$ cat config.mk
export PLATFORM = ihp-sg13g2
export DESIGN_NAME = wb_shared_bus_arb
export DESIGN_NICKNAME = d
export VERILOG_FILES = /design/src/rtl/wb_shared_bus_arb.sv
export SDC_FILE = /design/constraint.sdc
export NUM_CORES = 1
export LEC_CHECK = 0
export BUFFER_PORTS_ARGS = -buffer_cell sg13g2_buf_2
export CORE_AREA = 20 20 166 155
export CTS_CLUSTER_SIZE = 8
export DETAILED_ROUTE_END_ITERATION = 16
export DIE_AREA = 0 0 186 175
export PLACE_DENSITY = 0.78
export REMOVE_ABC_BUFFERS = 1
export SLEW_MARGIN = 20
export SYNTH_ARGS = -nofsm -noshare
export SYNTH_HDL_FRONTEND = slang
export SYNTH_SLANG_ARGS = --single-unit
$ cat constraint.sdc
create_clock -name clk_i -period 1.2 [get_ports clk_i]
set_input_delay 0 -clock clk_i [delete_from_list [all_inputs] [get_ports clk_i]]
set_output_delay 0 -clock clk_i [all_outputs]
set_load 0.02 [all_outputs]
$ cat src/rtl/wb_shared_bus_arb.sv
// rtl/wb_shared_bus_arb.sv - Wishbone shared-bus interconnect, round-robin arbitration, address-field decode
// Define WB_SHARED_BUS_TIMEOUT_EN to error-terminate transactions that see no ack within TIMEOUT BUSY cycles.
module wb_shared_bus_arb #(
  parameter int NUM_MASTERS = 2,
  parameter int NUM_SLAVES  = 8,
  parameter int DW          = 32,
  parameter int AW          = 32,
  parameter int SEL_LO      = 28,
  parameter int TIMEOUT     = 255
) (
  input  logic                        clk_i,
  input  logic                        rst_ni,
  input  logic [NUM_MASTERS*AW-1:0]   m_adr_i,
  input  logic [NUM_MASTERS*DW-1:0]   m_dat_i,
  input  logic [NUM_MASTERS*DW/8-1:0] m_sel_i,
  input  logic [NUM_MASTERS-1:0]      m_we_i,
  input  logic [NUM_MASTERS-1:0]      m_stb_i,
  output logic [DW-1:0]               m_dat_o,
  output logic [NUM_MASTERS-1:0]      m_ack_o,
  output logic [NUM_MASTERS-1:0]      m_err_o,
  output logic [AW-1:0]               s_adr_o,
  output logic [DW-1:0]               s_dat_o,
  output logic [DW/8-1:0]             s_sel_o,
  output logic                        s_we_o,
  output logic [NUM_SLAVES-1:0]       s_stb_o,
  input  logic [NUM_SLAVES*DW-1:0]    s_dat_i,
  input  logic [NUM_SLAVES-1:0]       s_ack_i,
  output logic [NUM_MASTERS-1:0]      grant_o,
  output logic                        busy_o
);

  localparam int SW = (NUM_SLAVES > 1) ? $clog2(NUM_SLAVES) : 1;
  localparam int MW = (NUM_MASTERS > 1) ? $clog2(NUM_MASTERS) : 1;
  localparam logic [SW:0] NS_LIM = (SW+1)'(NUM_SLAVES);

  typedef enum logic {IDLE, BUSY} state_t;

  state_t        state_q, state_d;
  logic [MW-1:0] g_q, g_d, last_q, last_d;
  logic [MW-1:0] pick, cand;
  logic          found;
  logic [AW-1:0] adr_g;
  logic [SW-1:0] idx;
  logic          mapped, stb_g, timeout_hit;

  assign adr_g  = m_adr_i[g_q*AW +: AW];
  assign stb_g  = m_stb_i[g_q];
  assign mapped = ({1'b0, idx} < NS_LIM);

  // A single slave has no select field: everything maps to slave 0.
  if (NUM_SLAVES > 1) begin : g_dec
    assign idx = adr_g[SEL_LO +: SW];
  end else begin : g_dec_single
    assign idx = '0;
  end

`ifdef WB_SHARED_BUS_TIMEOUT_EN
  logic [15:0] timer_q;

  // Held at zero in IDLE so every BUSY entry starts a fresh count.
  always_ff @(posedge clk_i or negedge rst_ni) begin
    if (!rst_ni)              timer_q <= '0;
    else if (state_q == IDLE) timer_q <= '0;
    else                      timer_q <= timer_q + 16'd1;
  end

  assign timeout_hit = (timer_q == 16'(TIMEOUT - 1));
`else
  assign timeout_hit = 1'b0;
`endif

  // Round-robin search starting just after the last master served.
  always_comb begin
    found = 1'b0;
    pick  = last_q;
    cand  = '0;
    for (int i = 1; i <= NUM_MASTERS; i++) begin
      cand = MW'((int'(last_q) + i) % NUM_MASTERS);
      if (!found && m_stb_i[cand]) begin
        found = 1'b1;
        pick  = cand;
      end
    end
  end

  always_ff @(posedge clk_i or negedge rst_ni) begin
    if (!rst_ni) begin
      state_q <= IDLE;
      g_q     <= '0;
      last_q  <= MW'(NUM_MASTERS - 1);
    end else begin
      state_q <= state_d;
      g_q     <= g_d;
      last_q  <= last_d;
    end
  end

  always_comb begin
    state_d = state_q;
    g_d     = g_q;
    last_d  = last_q;
    m_dat_o = '0;
    m_ack_o = '0;
    m_err_o = '0;
    s_adr_o = '0;
    s_dat_o = '0;
    s_sel_o = '0;
    s_we_o  = 1'b0;
    s_stb_o = '0;
    grant_o = '0;
    busy_o  = 1'b0;
    case (state_q)
      IDLE: begin
        if (found) begin
          state_d = BUSY;
          g_d     = pick;
        end
      end
      BUSY: begin
        busy_o       = 1'b1;
        grant_o[g_q] = 1'b1;
        s_adr_o      = adr_g;
        s_dat_o      = m_dat_i[g_q*DW +: DW];
        s_sel_o      = m_sel_i[g_q*(DW/8) +: DW/8];
        s_we_o       = m_we_i[g_q];
        if (mapped) m_dat_o = s_dat_i[idx*DW +: DW];
        if (mapped && stb_g && !timeout_hit) s_stb_o[idx] = 1'b1;
        state_d = IDLE;
        last_d  = g_q;
        if (!stb_g) begin
          // abort: silent return to IDLE
        end else if (!mapped) begin
          m_err_o[g_q] = 1'b1;
        end else if (s_ack_i[idx]) begin
          m_ack_o[g_q] = 1'b1;
        end else if (timeout_hit) begin
          m_err_o[g_q] = 1'b1;
        end else begin
          state_d = BUSY;
          last_d  = last_q;
        end
      end
      default: state_d = IDLE;
    endcase
  end

endmodule

Word level (Yosys, flattened, before mapping)
Index checks and enable logic that the tools add are counted.
{"block": "totals", "reg_bits": 3, "in_bits": 406}
{"block": "op_classes", "n_reduce_logical": 6, "bitwise_logic": 1, "add_sub_neg": 2, "n_mux": 36, "eq_ne": 1, "n_lt_le_gt_ge": 6, "n_shift": 4}
{"cell": "256-bit by 9-bit indexed part select with 32-bit output", "n": 1}
{"cell": "64-bit by 7-bit indexed part select with 32-bit output", "n": 2}
{"cell": "32-bit two-way mux", "n": 3}
{"cell": "1-bit two-way mux", "n": 22}
{"cell": "8-bit two-way mux", "n": 2}
{"cell": "2-bit two-way mux", "n": 4}
{"cell": "8-bit by 4-bit indexed part select with 4-bit output", "n": 1}
{"cell": "1-bit by 2-bit < comparator with 1-bit output (second input constant)", "n": 3}
{"cell": "3-bit by 4-bit < comparator with 1-bit output (second input constant)", "n": 1}
{"cell": "4-bit two-way mux", "n": 1}
{"cell": "2-bit AND reduction", "n": 2}
{"cell": "1-bit binary-select mux with 3-bit select", "n": 1}
{"cell": "1-bit demux with 3-bit select", "n": 1}
{"cell": "3-bit by 1-bit >= comparator with 1-bit output (second input constant)", "n": 1}
{"cell": "1-bit logical AND", "n": 3}
{"cell": "1-bit adder (second input constant)", "n": 2}
{"cell": "2-bit by 1-bit != test with 1-bit output (second input constant)", "n": 1}
{"cell": "1-bit one-hot mux with 2 select lines", "n": 1}
{"cell": "1-bit demux with 1-bit select", "n": 1}
{"cell": "1-bit >= comparator (second input constant)", "n": 1}
{"cell": "1-bit logical NOT", "n": 1}
{"cell": "1-bit NOT", "n": 1}

Logic depth before layout (Yosys ltp)
Gate-level depths: netlist (run 1).
{"block": "logic_depth", "ltp_word": 9, "ltp_mapped": 9, "ltp_nobuf": 5}

Least setup slack after synthesis (run 1)
OpenSTA, ideal clock, no wires.
{"block": "synth_timing", "path_kind": "flip-flop to flip-flop", "start": "register g_q", "end": "register last_q", "path_buffers": 3, "path_slack_ns": 0.068, "path_stages_with_launch": 9, "period_less_slack_ns": 1.132, "arrival_ns": 1.014, "cell_sequence": "dfrbpq_1 -> buf_8 -> mux2_1 -> buf_4 -> buf_8 -> mux2_1 -> a22oi_1 -> nand2_2 -> mux2_1"}
{"block": "synth_between", "elab_chain_cells": 5, "word_cells_on_any_way": 9}
{"element": "from (decl)", "line_no": "39", "rtl": "logic [MW-1:0] g_q, g_d, last_q, last_d;"}
{"element": "from (signal assigned)", "line_no": "93", "rtl": "g_q <= g_d;"}
{"element": "64-bit by 7-bit indexed part select with 32-bit output", "line_no": "46", "rtl": "assign adr_g = m_adr_i[g_q*AW +: AW];"}
{"element": "1-bit binary-select mux with 3-bit select", "line_no": "134", "rtl": "end else if (s_ack_i[idx]) begin"}
{"element": "1-bit two-way mux (not written as such)", "line_no": "134"}
{"element": "2-bit by 1-bit != test with 1-bit output (no line)"}
{"element": "2-bit AND reduction (no line)"}
{"element": "to (signal assigned)", "line_no": "90", "rtl": "last_q <= MW'(NUM_MASTERS - 1);"}
{"element": "to (signal assigned)", "line_no": "94", "rtl": "last_q <= last_d;"}
{"element": "to (decl)", "line_no": "39"}
Several ways; a longest one is shown, not always the timed one. The select of a mux whose other input is x is not followed.
A chain may end at the register's enable or synchronous reset.

Worst setup path after layout (run 1)
{"block": "layout_timing", "start": "register g_q", "end": "output port m_dat_o[21]"}
{"block": "layout_between", "elab_chain_cells": 3}
{"element": "64-bit by 7-bit indexed part select with 32-bit output", "line_no": "46"}
{"element": "256-bit by 9-bit indexed part select with 32-bit output", "line_no": "126", "rtl": "if (mapped) m_dat_o = s_dat_i[idx*DW +: DW];"}
{"element": "32-bit two-way mux", "line_no": "112", "rtl": "case (state_q)"}
{"element": "to (decl)", "line_no": "18", "rtl": "output logic [DW-1:0] m_dat_o,"}
No other way between the ends.

==> results.md, run 1 <==
- Metal3 wirelength from detailed routing: 16.4 mm
- Final HPWL DP: 34.0 mm
- Hold-fix buffers, CTS: 0
- Min Hold Slack: 78.1 ps
- Count of yosys warnings during synthesis: 1
- Die area: 32600 um2
- Count of endpoints failing hold in the final timing report: 0
- Combinational share of power: 0.949
- Areal power density over the cells: roughly 760 nW/um2
- Switching share of power: 0.474
- Clock tree from TritonCTS: done
- Largest net degree at the start of global routing: 9
- R2R setup slack: -60 ps
- Top-level port count: between 500 and 600
- Max clock buf depth: 2
- Clock slew at reported path FFs: 20 ps
- Starting density of the core: 0.304
- Post-Syn Instances: 557
- Setup Viol. Count Final: 36
- Final worst clock skew: 0.516 ps
- Starting DRC count in detailed routing: 560
- Int Power: 4980 uW
- Mean cell area of the mapped netlist: 10.5 um2
- NumNets Final: 1576
- Global routing Metal4 resource utilization: 0.00791
- Count of vias placed by the detailed router: 6798
- Actual transition at the worst max-transition pin: 218 ps
- CP Data Arrival Time: 1460 ps
- Metal3 track demand over resource: 0.227
- FILL cells: 1022
- Number of different library cells in the post-synthesis netlist: 25
- FF-to-FF Start: g_q
- Power Total: 9480 uW
- Core box area: 19200 um2
- Layout overhead on the synthesized area: 114%
- Required time of the critical path: 1200 ps
- Leak: about 0.55 uW
- Length of routed wiring on Metal2: 20.2 mm
- Main area contributors after synthesis: a221oi_1, nand2_1, a22oi_1
- Number of max-cap violations: 0
- Clk Tree Root Cell: buf_8
- Global-route wire length before repair: 52.5 mm
- Number of clock sinks: 3
- Flip-flop and latch count after synthesis: 3
- Wire length on Metal4: approximately 2.3 mm
- FMAX: 687 MHz
- Ant. Diodes: 0
- Maximum ir drop on the vdd rail: 22100 uV
- Violations in the final reports: setup timing
- Crit Path Class: reg2out
- Startpoint Class: register
- Count of input and output buffers: 519
- Crit Reg-Reg Endpoint: last_q
- Mean routed wirelength per cell: ~33 um
- Final setup margin: -256 ps
- Net switching power: 4500 uW
- Number of global-route vias before repair: between 6000 and 7000
- Share of post-route cells with drive strength above 1: 0.544
- Overflow after GRT: 0
- Unrepaired setup endpoints after global routing: true
- Max-fanout violation count: 0
- Clock network fraction of total power: 0.025
- Horizontal die dimension: around 190 um
- Global-route usage over all layers: 0.147
- Global-route track usage on Metal2: 0.370
- Leading area contributor after synthesis: a221oi_1
- Crit Path Max Fanout: 8
- Class of the most critical hold timing path: in2async
- Insertion delay of the later-clocked pin in the worst-skew pair: about 120 ps
- Remaining antenna violation count: 0
- Number of design rule violations left after detail routing: 0
- Post-detailed-routing wire length: slightly below 40 mm
- RD Place Congestion: 0.658
- Worst-case headroom to the max-slew limit: 0.913
- Number of levels in the clock H-tree: 1
- Number of vias per cell after detailed routing: 5.82
- Sequential share of power: 0.026
- Fin crit share: 1.21
- Run status: complete, but fails checks
- DRT Pass-1 Iters: 5
- Post-route minimum period: roughly 1500 ps
- Placed inst area: approximately 11000 um2
- Final non-filler cell area: 12600 um2
- Die span in y: 175 um
- Number of slew-limit violations in the final report: 0
- Initial antenna violation count: 0
- Post-synthesis instance area: 5860 um2
- Nature of the critical path endpoint: primary output
- Row cnt: 35
- Register-to-Register Path Depth: 9
- Tap cell instance count: 0
- Sum Neg Setup Slack: -5730 ps
- Inserted Clock Buffers: 3
- Busiest layer in global routing: Metal2
- Seq/Total Area, Yosys: 0.0251
- Fraction of post-synthesis cell area in the top cell type by area: 0.159
routing by layer:
layer	up-vias	part of all wire
Metal1	3285	-
Metal4	0	0.060
Metal2	3129	0.52
Metal5	-	0
Metal3	384	0.42
how the worst max path moves through the flow:
| stage | startpoint | to | slack [ps] | cells after the start |
|---|---|---|---|---|
| 2_1_floorplan | g_q | m_dat_o[0] | -2140 | 4 |
| 3_3_place_gp | g_q | m_dat_o[13] | -70 | 9 |
| 3_5_place_dp | g_q | m_dat_o[25] | -230 | 10 |
| 4_1_cts | g_q | m_dat_o[20] | -220 | 9 |
| 5_1_grt | g_q | m_dat_o[21] | -300 | 10 |
| 6_report | g_q | m_dat_o[21] | -260 | 10 |
cells in the final DEF (no fill, tap or decap):
| cell | instances |
|---|---|
| and3_1 | 2 |
| a21o_1 | 2 |
| tielo | 2 |
| mux2_1 | 38 |
| nand2b_1 | 68 |
| buf_8 | 51 |
| buf_4 | 16 |
| buf_1 | 56 |
| nand3_1 | 2 |
| buf_2 | 544 |
| a22oi_1 | 67 |
| or2_1 | 1 |
| and2_1 | 34 |
| inv_1 | 4 |
| dfrbpq_1 | 2 |
| buf_16 | 12 |
| o21ai_1 | 7 |
| dfrbpq_2 | 1 |
| nand3b_1 | 2 |
| nand2b_2 | 1 |
| nand2_2 | 6 |
| nand2_1 | 100 |
| a21oi_2 | 3 |
| a221oi_1 | 64 |
| nor2_1 | 5 |
| nor3_2 | 1 |
| and2_2 | 1 |
| a21oi_1 | 68 |
| nor2b_1 | 9 |
synthesized netlist by cell type (all sizes together):
cell type  count
nor2           5
mux2          38
buf           69
nand2        106
or2            1
nor2b          9
dfrbpq         3
a22oi         67
a221oi        64
nand3          2
tielo          1
inv            3
and3           2
a21oi         71
nand2b        69
and2          35
o21ai          7
nand3b         2
nor3           1
a21o           2
registers in the layout, indices dropped and copies added, names as in the netlist:
register  cells
g_q           1
last_q        1
state_q       1
cell type report:
type | count | area, um2 | area share
Clock inverter | 1 | 5.44 | 0.000433
Timing Repair Buffer | 676 | 7250 | 0.577
Multi-Input combinational cell | 481 | 5050 | 0.402
Tie cell | 2 | 14.5 | 0.00116
Sequential cell | 3 | 149 | 0.0118
Clock buffer | 3 | 70.8 | 0.00564
Inverter | 3 | 16.3 | 0.00130
cell families after synthesis:
group,count (synthesis),synth area share
other,1,0.00124
AND/OR/NAND/NOR,232,0.329
flip-flops,3,0.0251
AO/OA/AOI/OAI,211,0.408
buffers and inverters,72,0.118
multiplexers,38,0.118
power by group through the flow:
stage	Clock (uW)	Sequential [uW]	Combinational, uW
6_report	239	243	9000
5_1_grt	252	247	9530
4_1_cts	240	242	8470
3_5_place_dp	0	243	7650
3_3_place_gp	0	239	7570
2_1_floorplan	0	431	3700
repair_timing:
item,4_1_cts,5_1_grt
pin swaps,51,45
endpoints found under the setup margin,67,64
setup buffers,18,10
resized for setup,78,39
metrics by stage:
stage,util,instances,worst slack [ps]
5_1_grt,0.653,1169,-303
6_report,0.653,1169,-256
3_3_place_gp,0.591,1139,-73.9
2_1_floorplan,-,489,-2140
3_5_place_dp,0.592,1140,-228
4_1_cts,0.636,1162,-215
worst max-delay path, stage by stage (launching register included):
cell and delay [ps]:
dfrbpq_2 180, buf_8 90, nand2b_2 120, o21ai_1 160, buf_8 140, buf_16 80, buf_16 70, a22oi_1 50
and2_1 90, a221oi_1 200, buf_2 160
Power figures use the tool's default switching activity.
==> run 2, diff against run 1 <==
--- a/config.mk
+++ b/config.mk
@@ -6,11 +6,13 @@
 export NUM_CORES = 1
 export LEC_CHECK = 0
 export BUFFER_PORTS_ARGS = -buffer_cell sg13g2_buf_2
-export CORE_AREA = 20 20 166 155
+export CELL_PAD_IN_SITES_DETAIL_PLACEMENT = 0
+export CELL_PAD_IN_SITES_GLOBAL_PLACEMENT = 1
+export CORE_AREA = 20 20 207 191
 export CTS_CLUSTER_SIZE = 8
 export DETAILED_ROUTE_END_ITERATION = 16
-export DIE_AREA = 0 0 186 175
-export PLACE_DENSITY = 0.78
+export DIE_AREA = 0 0 227 211
+export PLACE_DENSITY_LB_ADDON = 0.1
 export REMOVE_ABC_BUFFERS = 1
 export SLEW_MARGIN = 20
 export SYNTH_ARGS = -nofsm -noshare
==> results.md, run 2 (synthesis gave the netlist of run 1 again) <==
- Post-route minimum period: 1390 ps (-68.2 ps)
- Number of slew-limit violations in the final report: 0 (unchanged)
- Overflow after GRT: 0 (unchanged)
- Count of vias placed by the detailed router: 6420 (-5.6%)
- FMAX: 721 MHz (+4.9%)
- First element of the critical path: g_q
- Run status: complete, but fails checks
- Actual transition at the worst max-transition pin: 208 ps (-9.95 ps)
- Post-detailed-routing wire length: 41.2 mm (+6.1%)
- Most common library cell in the layout ignoring fill and taps: buf_2
- Number of design rule violations left after detail routing: 0 (unchanged)
- Clock slew at reported path FFs: 20 ps (about the same)
- Largest net degree at the start of global routing: 9 (unchanged)
- Final standard cell utilization of the core: 0.380 (-0.272)
- Number of max-cap violations: 0 (unchanged)
- Number of clock sinks: 3 (unchanged)
- Starting density of the core: 0.189 (-0.116)
- Starting DRC count in detailed routing: 333 (-41%)
- Cells after DPL: 1131 (-0.79%)
- Top-level port count: 522 (unchanged)
- DRT Pass-1 Iters: 4 (-1)
- Multi-input gate area in the final layout: 5040 um2 (-0.18%)
- Inserted Clock Buffers: 3 (unchanged)
- Count of endpoints failing hold in the final timing report: 0 (unchanged)
- FF-to-FF Start: g_q
- Violations in the final reports: setup timing
- Number of global-route vias before repair: 6658 (+0.89%)
- Areal power density over the cells: 739 nW/um2 (-2.2%)
- Worst-case headroom to the max-slew limit: 0.917 (+0.00397)
- Final HPWL DP: 37.2 mm (+9.5%)
- Number of levels in the clock H-tree: 1 (unchanged)
- Mean routed wirelength per cell: 36.1 um (+8.4%)
- Tap cell instance count: 0 (unchanged)
- Share of post-route cells with drive strength above 1: 0.547 (+0.00315)
- Clock tree from TritonCTS: done
- Max clock buf depth: 2 (unchanged)
- Ant. Diodes: 0 (unchanged)
- Unrepaired setup endpoints after global routing: true
- Row cnt: 44 (+26%)
- Crit Path Max Fanout: 8 (unchanged)
- Global-route wire length before repair: 55.9 mm (+6.4%)
- Die area: 47900 um2 (+47%)
- Post-route insts no fill: 1144 (-2.1%)
- Initial antenna violation count: 0 (unchanged)
- RD Place Congestion: 0.636 (-3.3%)
- Length of routed wiring on Metal2: 22.9 mm (+14%)
- Top library cells by usage in the layout, fill and taps aside: buf_2, nand2_1, nand2b_1, a21oi_1, a22oi_1
- Number of vias per cell after detailed routing: 5.61 (-3.5%)
- Wire length on Metal4: 1.32 mm (-43%)
- Insertion delay of the later-clocked pin in the worst-skew pair: 120 ps (about the same)
- Horizontal die dimension: 227 um (+22%)
- NumNets Final: 1551 (-1.6%)
- Metal3 wirelength from detailed routing: 17.0 mm (+3.7%)
- Max-fanout violation count: 0 (unchanged)
- Required time of the critical path: 1200 ps (about the same)
- Nature of the critical path endpoint: primary output
- Layout overhead on the synthesized area: 102%
- Count of input and output buffers: 519 (unchanged)
- Leak: 1.27 uW (+130%)
- Startpoint Class: register
- Class of the most critical hold timing path: in2async
- Final setup margin: -188 ps (+68.2 ps)
- CP Data Arrival Time: 1390 ps (-70 ps)
- Area of all sequential standard cells: 149 um2 (unchanged)
- Registers with the most flip-flops: g_q: 1 flops, last_q: 1 flops, state_q: 1 flops
- Die span in y: 211 um (+21%)
- Worst setup slack before clock tree synthesis: -165 ps (+62.7 ps)
- FILL cells: 2236 (+120%)
- Clk Tree Root Cell: buf_8
- Fin crit share: 1.16 (-0.0569)
- Maximum ir drop on the vdd rail: 14200 uV (-36%)
- Crit Path Class: reg2out
- Final worst clock skew: 1.36 ps (+0.841 ps)
- Global-route usage over all layers: 0.107 (-0.0398)
- Setup Viol. Count Final: 36 (unchanged)
- Remaining antenna violation count: 0 (unchanged)
- Core box area: 31100 um2 (+61%)
run 2: timing repair:
item | 4_1_cts | 5_1_grt
resized for setup | 29 | 50
pin swaps | 11 | 14
setup buffers | 6 | 7
cloned | 0 | 0
setup endpoints to repair | 88 | 93
hold buffers | 0 | 0
run 2: worst paths after layout:
path,to,slack (ps),cells past startpoint
worst min-delay path,last_q,80,1
max in group asynchronous,state_q,1100,1
worst max-delay path,m_dat_o[20],-190,9
min in group clk_i,state_q,90,3
worst min register to register,g_q,370,2
worst max register to register,state_q,-90,9
run 2: worst max-delay path, cell delays in order, from the launching register on:
cell      delay (ps)
dfrbpq_2         200
or2_1            110
o21ai_1          190
buf_8            160
buf_8             90
buf_8             80
a22oi_1           60
and2_1            80
a221oi_1         150
buf_2            150
run 2: area by class of cell:
type,instances,share of cell area
clock buffer,3,0.00599
sequential,3,0.0126
multi-input combinational,481,0.427
tie,2,0.00123
timing repair buffer,651,0.551
clock inverter,1,0.000461
inverter,3,0.00154
run 2: report_power, final:
| group | internal (uW) | switching, uW | total [uW] |
|---|---|---|---|
| clock network | 186 | 60.4 | 247 |
| registers | 210 | 42.8 | 253 |
| logic | 3990 | 4240 | 8230 |
run 2: per-stage QoR:
step                hold slack [ps]  instance area (um2)  total power [uW]  setup TNS, ps
floorplan                      97.0                 5190              4140        -125660
global placement                223                11300              8090          -1170
detailed placement              214                11300              8040          -2680
CTS                            86.1                11600              8500          -5780
global route                   88.0                11800              9440          -8590
finish                         83.1                11800              8730          -4650
run 2: routing by layer:
| layer | track usage | vias up | part of all wire |
|---|---|---|---|
| Metal1 | - | 3236 | - |
| Metal2 | 0.278 | 3017 | 0.56 |
| Metal3 | 0.162 | 167 | 0.41 |
| Metal4 | 0.00211 | 0 | 0.032 |
| Metal5 | 0 | - | 0 |
==> run 3, diff against run 2 <==
--- a/config.mk
+++ b/config.mk
@@ -8,11 +8,11 @@
 export BUFFER_PORTS_ARGS = -buffer_cell sg13g2_buf_2
 export CELL_PAD_IN_SITES_DETAIL_PLACEMENT = 0
 export CELL_PAD_IN_SITES_GLOBAL_PLACEMENT = 1
-export CORE_AREA = 20 20 207 191
+export CORE_AREA = 20 20 224 176
 export CTS_CLUSTER_SIZE = 8
 export DETAILED_ROUTE_END_ITERATION = 16
-export DIE_AREA = 0 0 227 211
-export PLACE_DENSITY_LB_ADDON = 0.1
+export DIE_AREA = 0 0 244 196
+export PLACE_DENSITY = 0.91
 export REMOVE_ABC_BUFFERS = 1
 export SLEW_MARGIN = 20
 export SYNTH_ARGS = -nofsm -noshare
==> results.md, run 3 (synthesis gave the netlist of run 1 again) <==
- Overflow after GRT: 0 (unchanged)
- Max clock buf depth: 2 (unchanged)
- Initial antenna violation count: 0 (unchanged)
- Class of the most critical hold timing path: in2async
- Maximum ir drop on the vdd rail: 11600 uV (-18%)
- Fin crit share: 1.15 (-0.0113)
- Final standard cell utilization of the core: 0.404 (+0.0234)
- Power Total: 9310 uW (+6.7%)
- Number of design rule violations left after detail routing: 0 (unchanged)
- Row cnt: 40 (-9.1%)
- Cells after DPL: 1141 (+0.88%)
- Sum Neg Setup Slack: -4640 ps (+14.5 ps)
- Final worst clock skew: 1.80 ps (+0.446 ps)
- Count of input and output buffers: 519 (unchanged)
- Post-route minimum period: 1370 ps (-13.6 ps)
- Tap cell instance count: 0 (unchanged)
- Areal power density over the cells: 750 nW/um2 (+1.5%)
- Mean routed wirelength per cell: 34.2 um (-5.1%)
- Startpoint Class: register
- Top-level port count: 522 (unchanged)
- Number of clock sinks: 3 (unchanged)
- FF-to-FF Start: g_q
- Ant. Diodes: 0 (unchanged)
- FILL cells: 2082 (-6.9%)
- Violations in the final reports: setup timing
- DRT Pass-1 Iters: 4 (unchanged)
- Starting density of the core: 0.190 (+0.00173)
- Post-route insts no fill: 1159 (+1.3%)
- Crit Path Max Fanout: 8 (unchanged)
- Required time of the critical path: 1200 ps (about the same)
- CP Data Arrival Time: 1370 ps (-20 ps)
- Number of slew-limit violations in the final report: 0 (unchanged)
- Count of vias placed by the detailed router: 6425 (+0.078%)
- RD Place Congestion: 0.642 (+0.96%)
- Number of vias per cell after detailed routing: 5.54 (-1.2%)
- Most common library cell in the layout ignoring fill and taps: buf_2
- Clock tree from TritonCTS: done
- Worst-case headroom to the max-slew limit: 0.911 (-0.00658)
- Leak: 1.24 uW (-1.7%)
- Actual transition at the worst max-transition pin: 224 ps (+16.5 ps)
- Global-route usage over all layers: 0.102 (-0.00589)
- Number of levels in the clock H-tree: 1 (unchanged)
- Die area: 47800 um2 (-0.15%)
- Layout overhead on the synthesized area: 112%
- NumNets Final: 1566 (+0.97%)
- Unrepaired setup endpoints after global routing: true
- Nature of the critical path endpoint: primary output
- Share of post-route cells with drive strength above 1: 0.550 (+0.00241)
- Top library cells by usage in the layout, fill and taps aside: buf_2, nand2_1, nand2b_1
- Die span in y: 196 um (-7.1%)
- Clk Tree Root Cell: buf_8
- Largest net degree at the start of global routing: 9 (unchanged)
- Remaining antenna violation count: 0 (unchanged)
- Registers with the most flip-flops: g_q: 1 flops, last_q: 1 flops, state_q: 1 flops
- Insertion delay of the later-clocked pin in the worst-skew pair: 120 ps (about the same)
- Starting DRC count in detailed routing: 393 (+18%)
- Final HPWL DP: 35.8 mm (-3.9%)
- Core box area: 30800 um2 (-0.91%)
- Post-detailed-routing wire length: 39.6 mm (-3.9%)
- Clock slew at reported path FFs: 20 ps (about the same)
- FMAX: 728 MHz (+0.99%)
- Run status: complete, but fails checks
- Inserted Clock Buffers: 3 (unchanged)
- First element of the critical path: g_q
- Worst setup slack before clock tree synthesis: -129 ps (+35.7 ps)
- Horizontal die dimension: 244 um (+7.5%)
- Hold-fix buffers, CTS: 0 (unchanged)
- Number of global-route vias before repair: 6523 (-2.0%)
- Number of max-cap violations: 0 (unchanged)
- Final setup margin: -174 ps (+13.6 ps)
- Crit Path Class: reg2out
- Setup Viol. Count Final: 43 (+19%)
- Global-route wire length before repair: 53.3 mm (-4.5%)
- Max-fanout violation count: 0 (unchanged)
- Count of endpoints failing hold in the final timing report: 0 (unchanged)
## run 3: changes by cell type in the layout (fill, tap and decap cells not counted), sizes merged
cell  before  now
buf      654  669
## run 3: timing repair
action                                  in CTS  in global routing
pin swaps                                   33                 34
resized for setup                           68                 37
endpoints found under the hold margin        0                  0
endpoints found under the setup margin     104                 99
setup buffers                               10                  8
cloned                                       0                  0
## run 3: path summary, 6_finish.rpt
path / endpoint / depth (start not counted) / slack, ps
setup / recovery: m_dat_o[17] / 8 / -170
hold / removal: g_q / 1 / 80
setup reg to reg: state_q / 9 / -120
hold reg to reg: g_q / 2 / 380
max in group asynchronous: state_q / 1 / 1100
min in group clk_i: state_q / 3 / 90
## run 3: worst max-delay path, stage by stage (launching register included)
cell,delay (ps)
dfrbpq_2,220
buf_8,90
o21ai_1,150
buf_8,160
buf_16,90
mux2_1,90
nand2_1,50
a221oi_1,230
buf_2,170
## run 3: layout make-up
cell class,instances,area [um2],area share
clock inverter,1,5.44,0.000438
multi-input combinational,481,5080,0.409
clock buffer,3,70.8,0.00570
timing repair buffer,666,7090,0.571
inverter,3,16.3,0.00131
tie,2,14.5,0.00117
sequential,3,149,0.0120
## run 3: power by group
part	switching (uW)	total [uW]	internal, uW
clock network	48.8	235	185
registers	37.9	248	210
logic	4400	8830	4430
total	4490	9310	4830
## run 3: stage by stage
| stage | cell area (um2) | hold slack, ps |
|---|---|---|
| final | 12400 | 75.4 |
| after global routing | 12400 | 77.1 |
| after CTS | 12100 | 74.3 |
| after detailed placement | 11500 | 198 |
| after global placement | 11500 | 203 |
| after floorplan | 5190 | 97.0 |
## run 3: layer usage
layer	GRT usage	wire length (um)	vias up
Metal3	0.169	18100	184
Metal1	-	-	3269
Metal2	0.244	20300	2966
Metal5	0	58	-
Metal4	0	1160	6
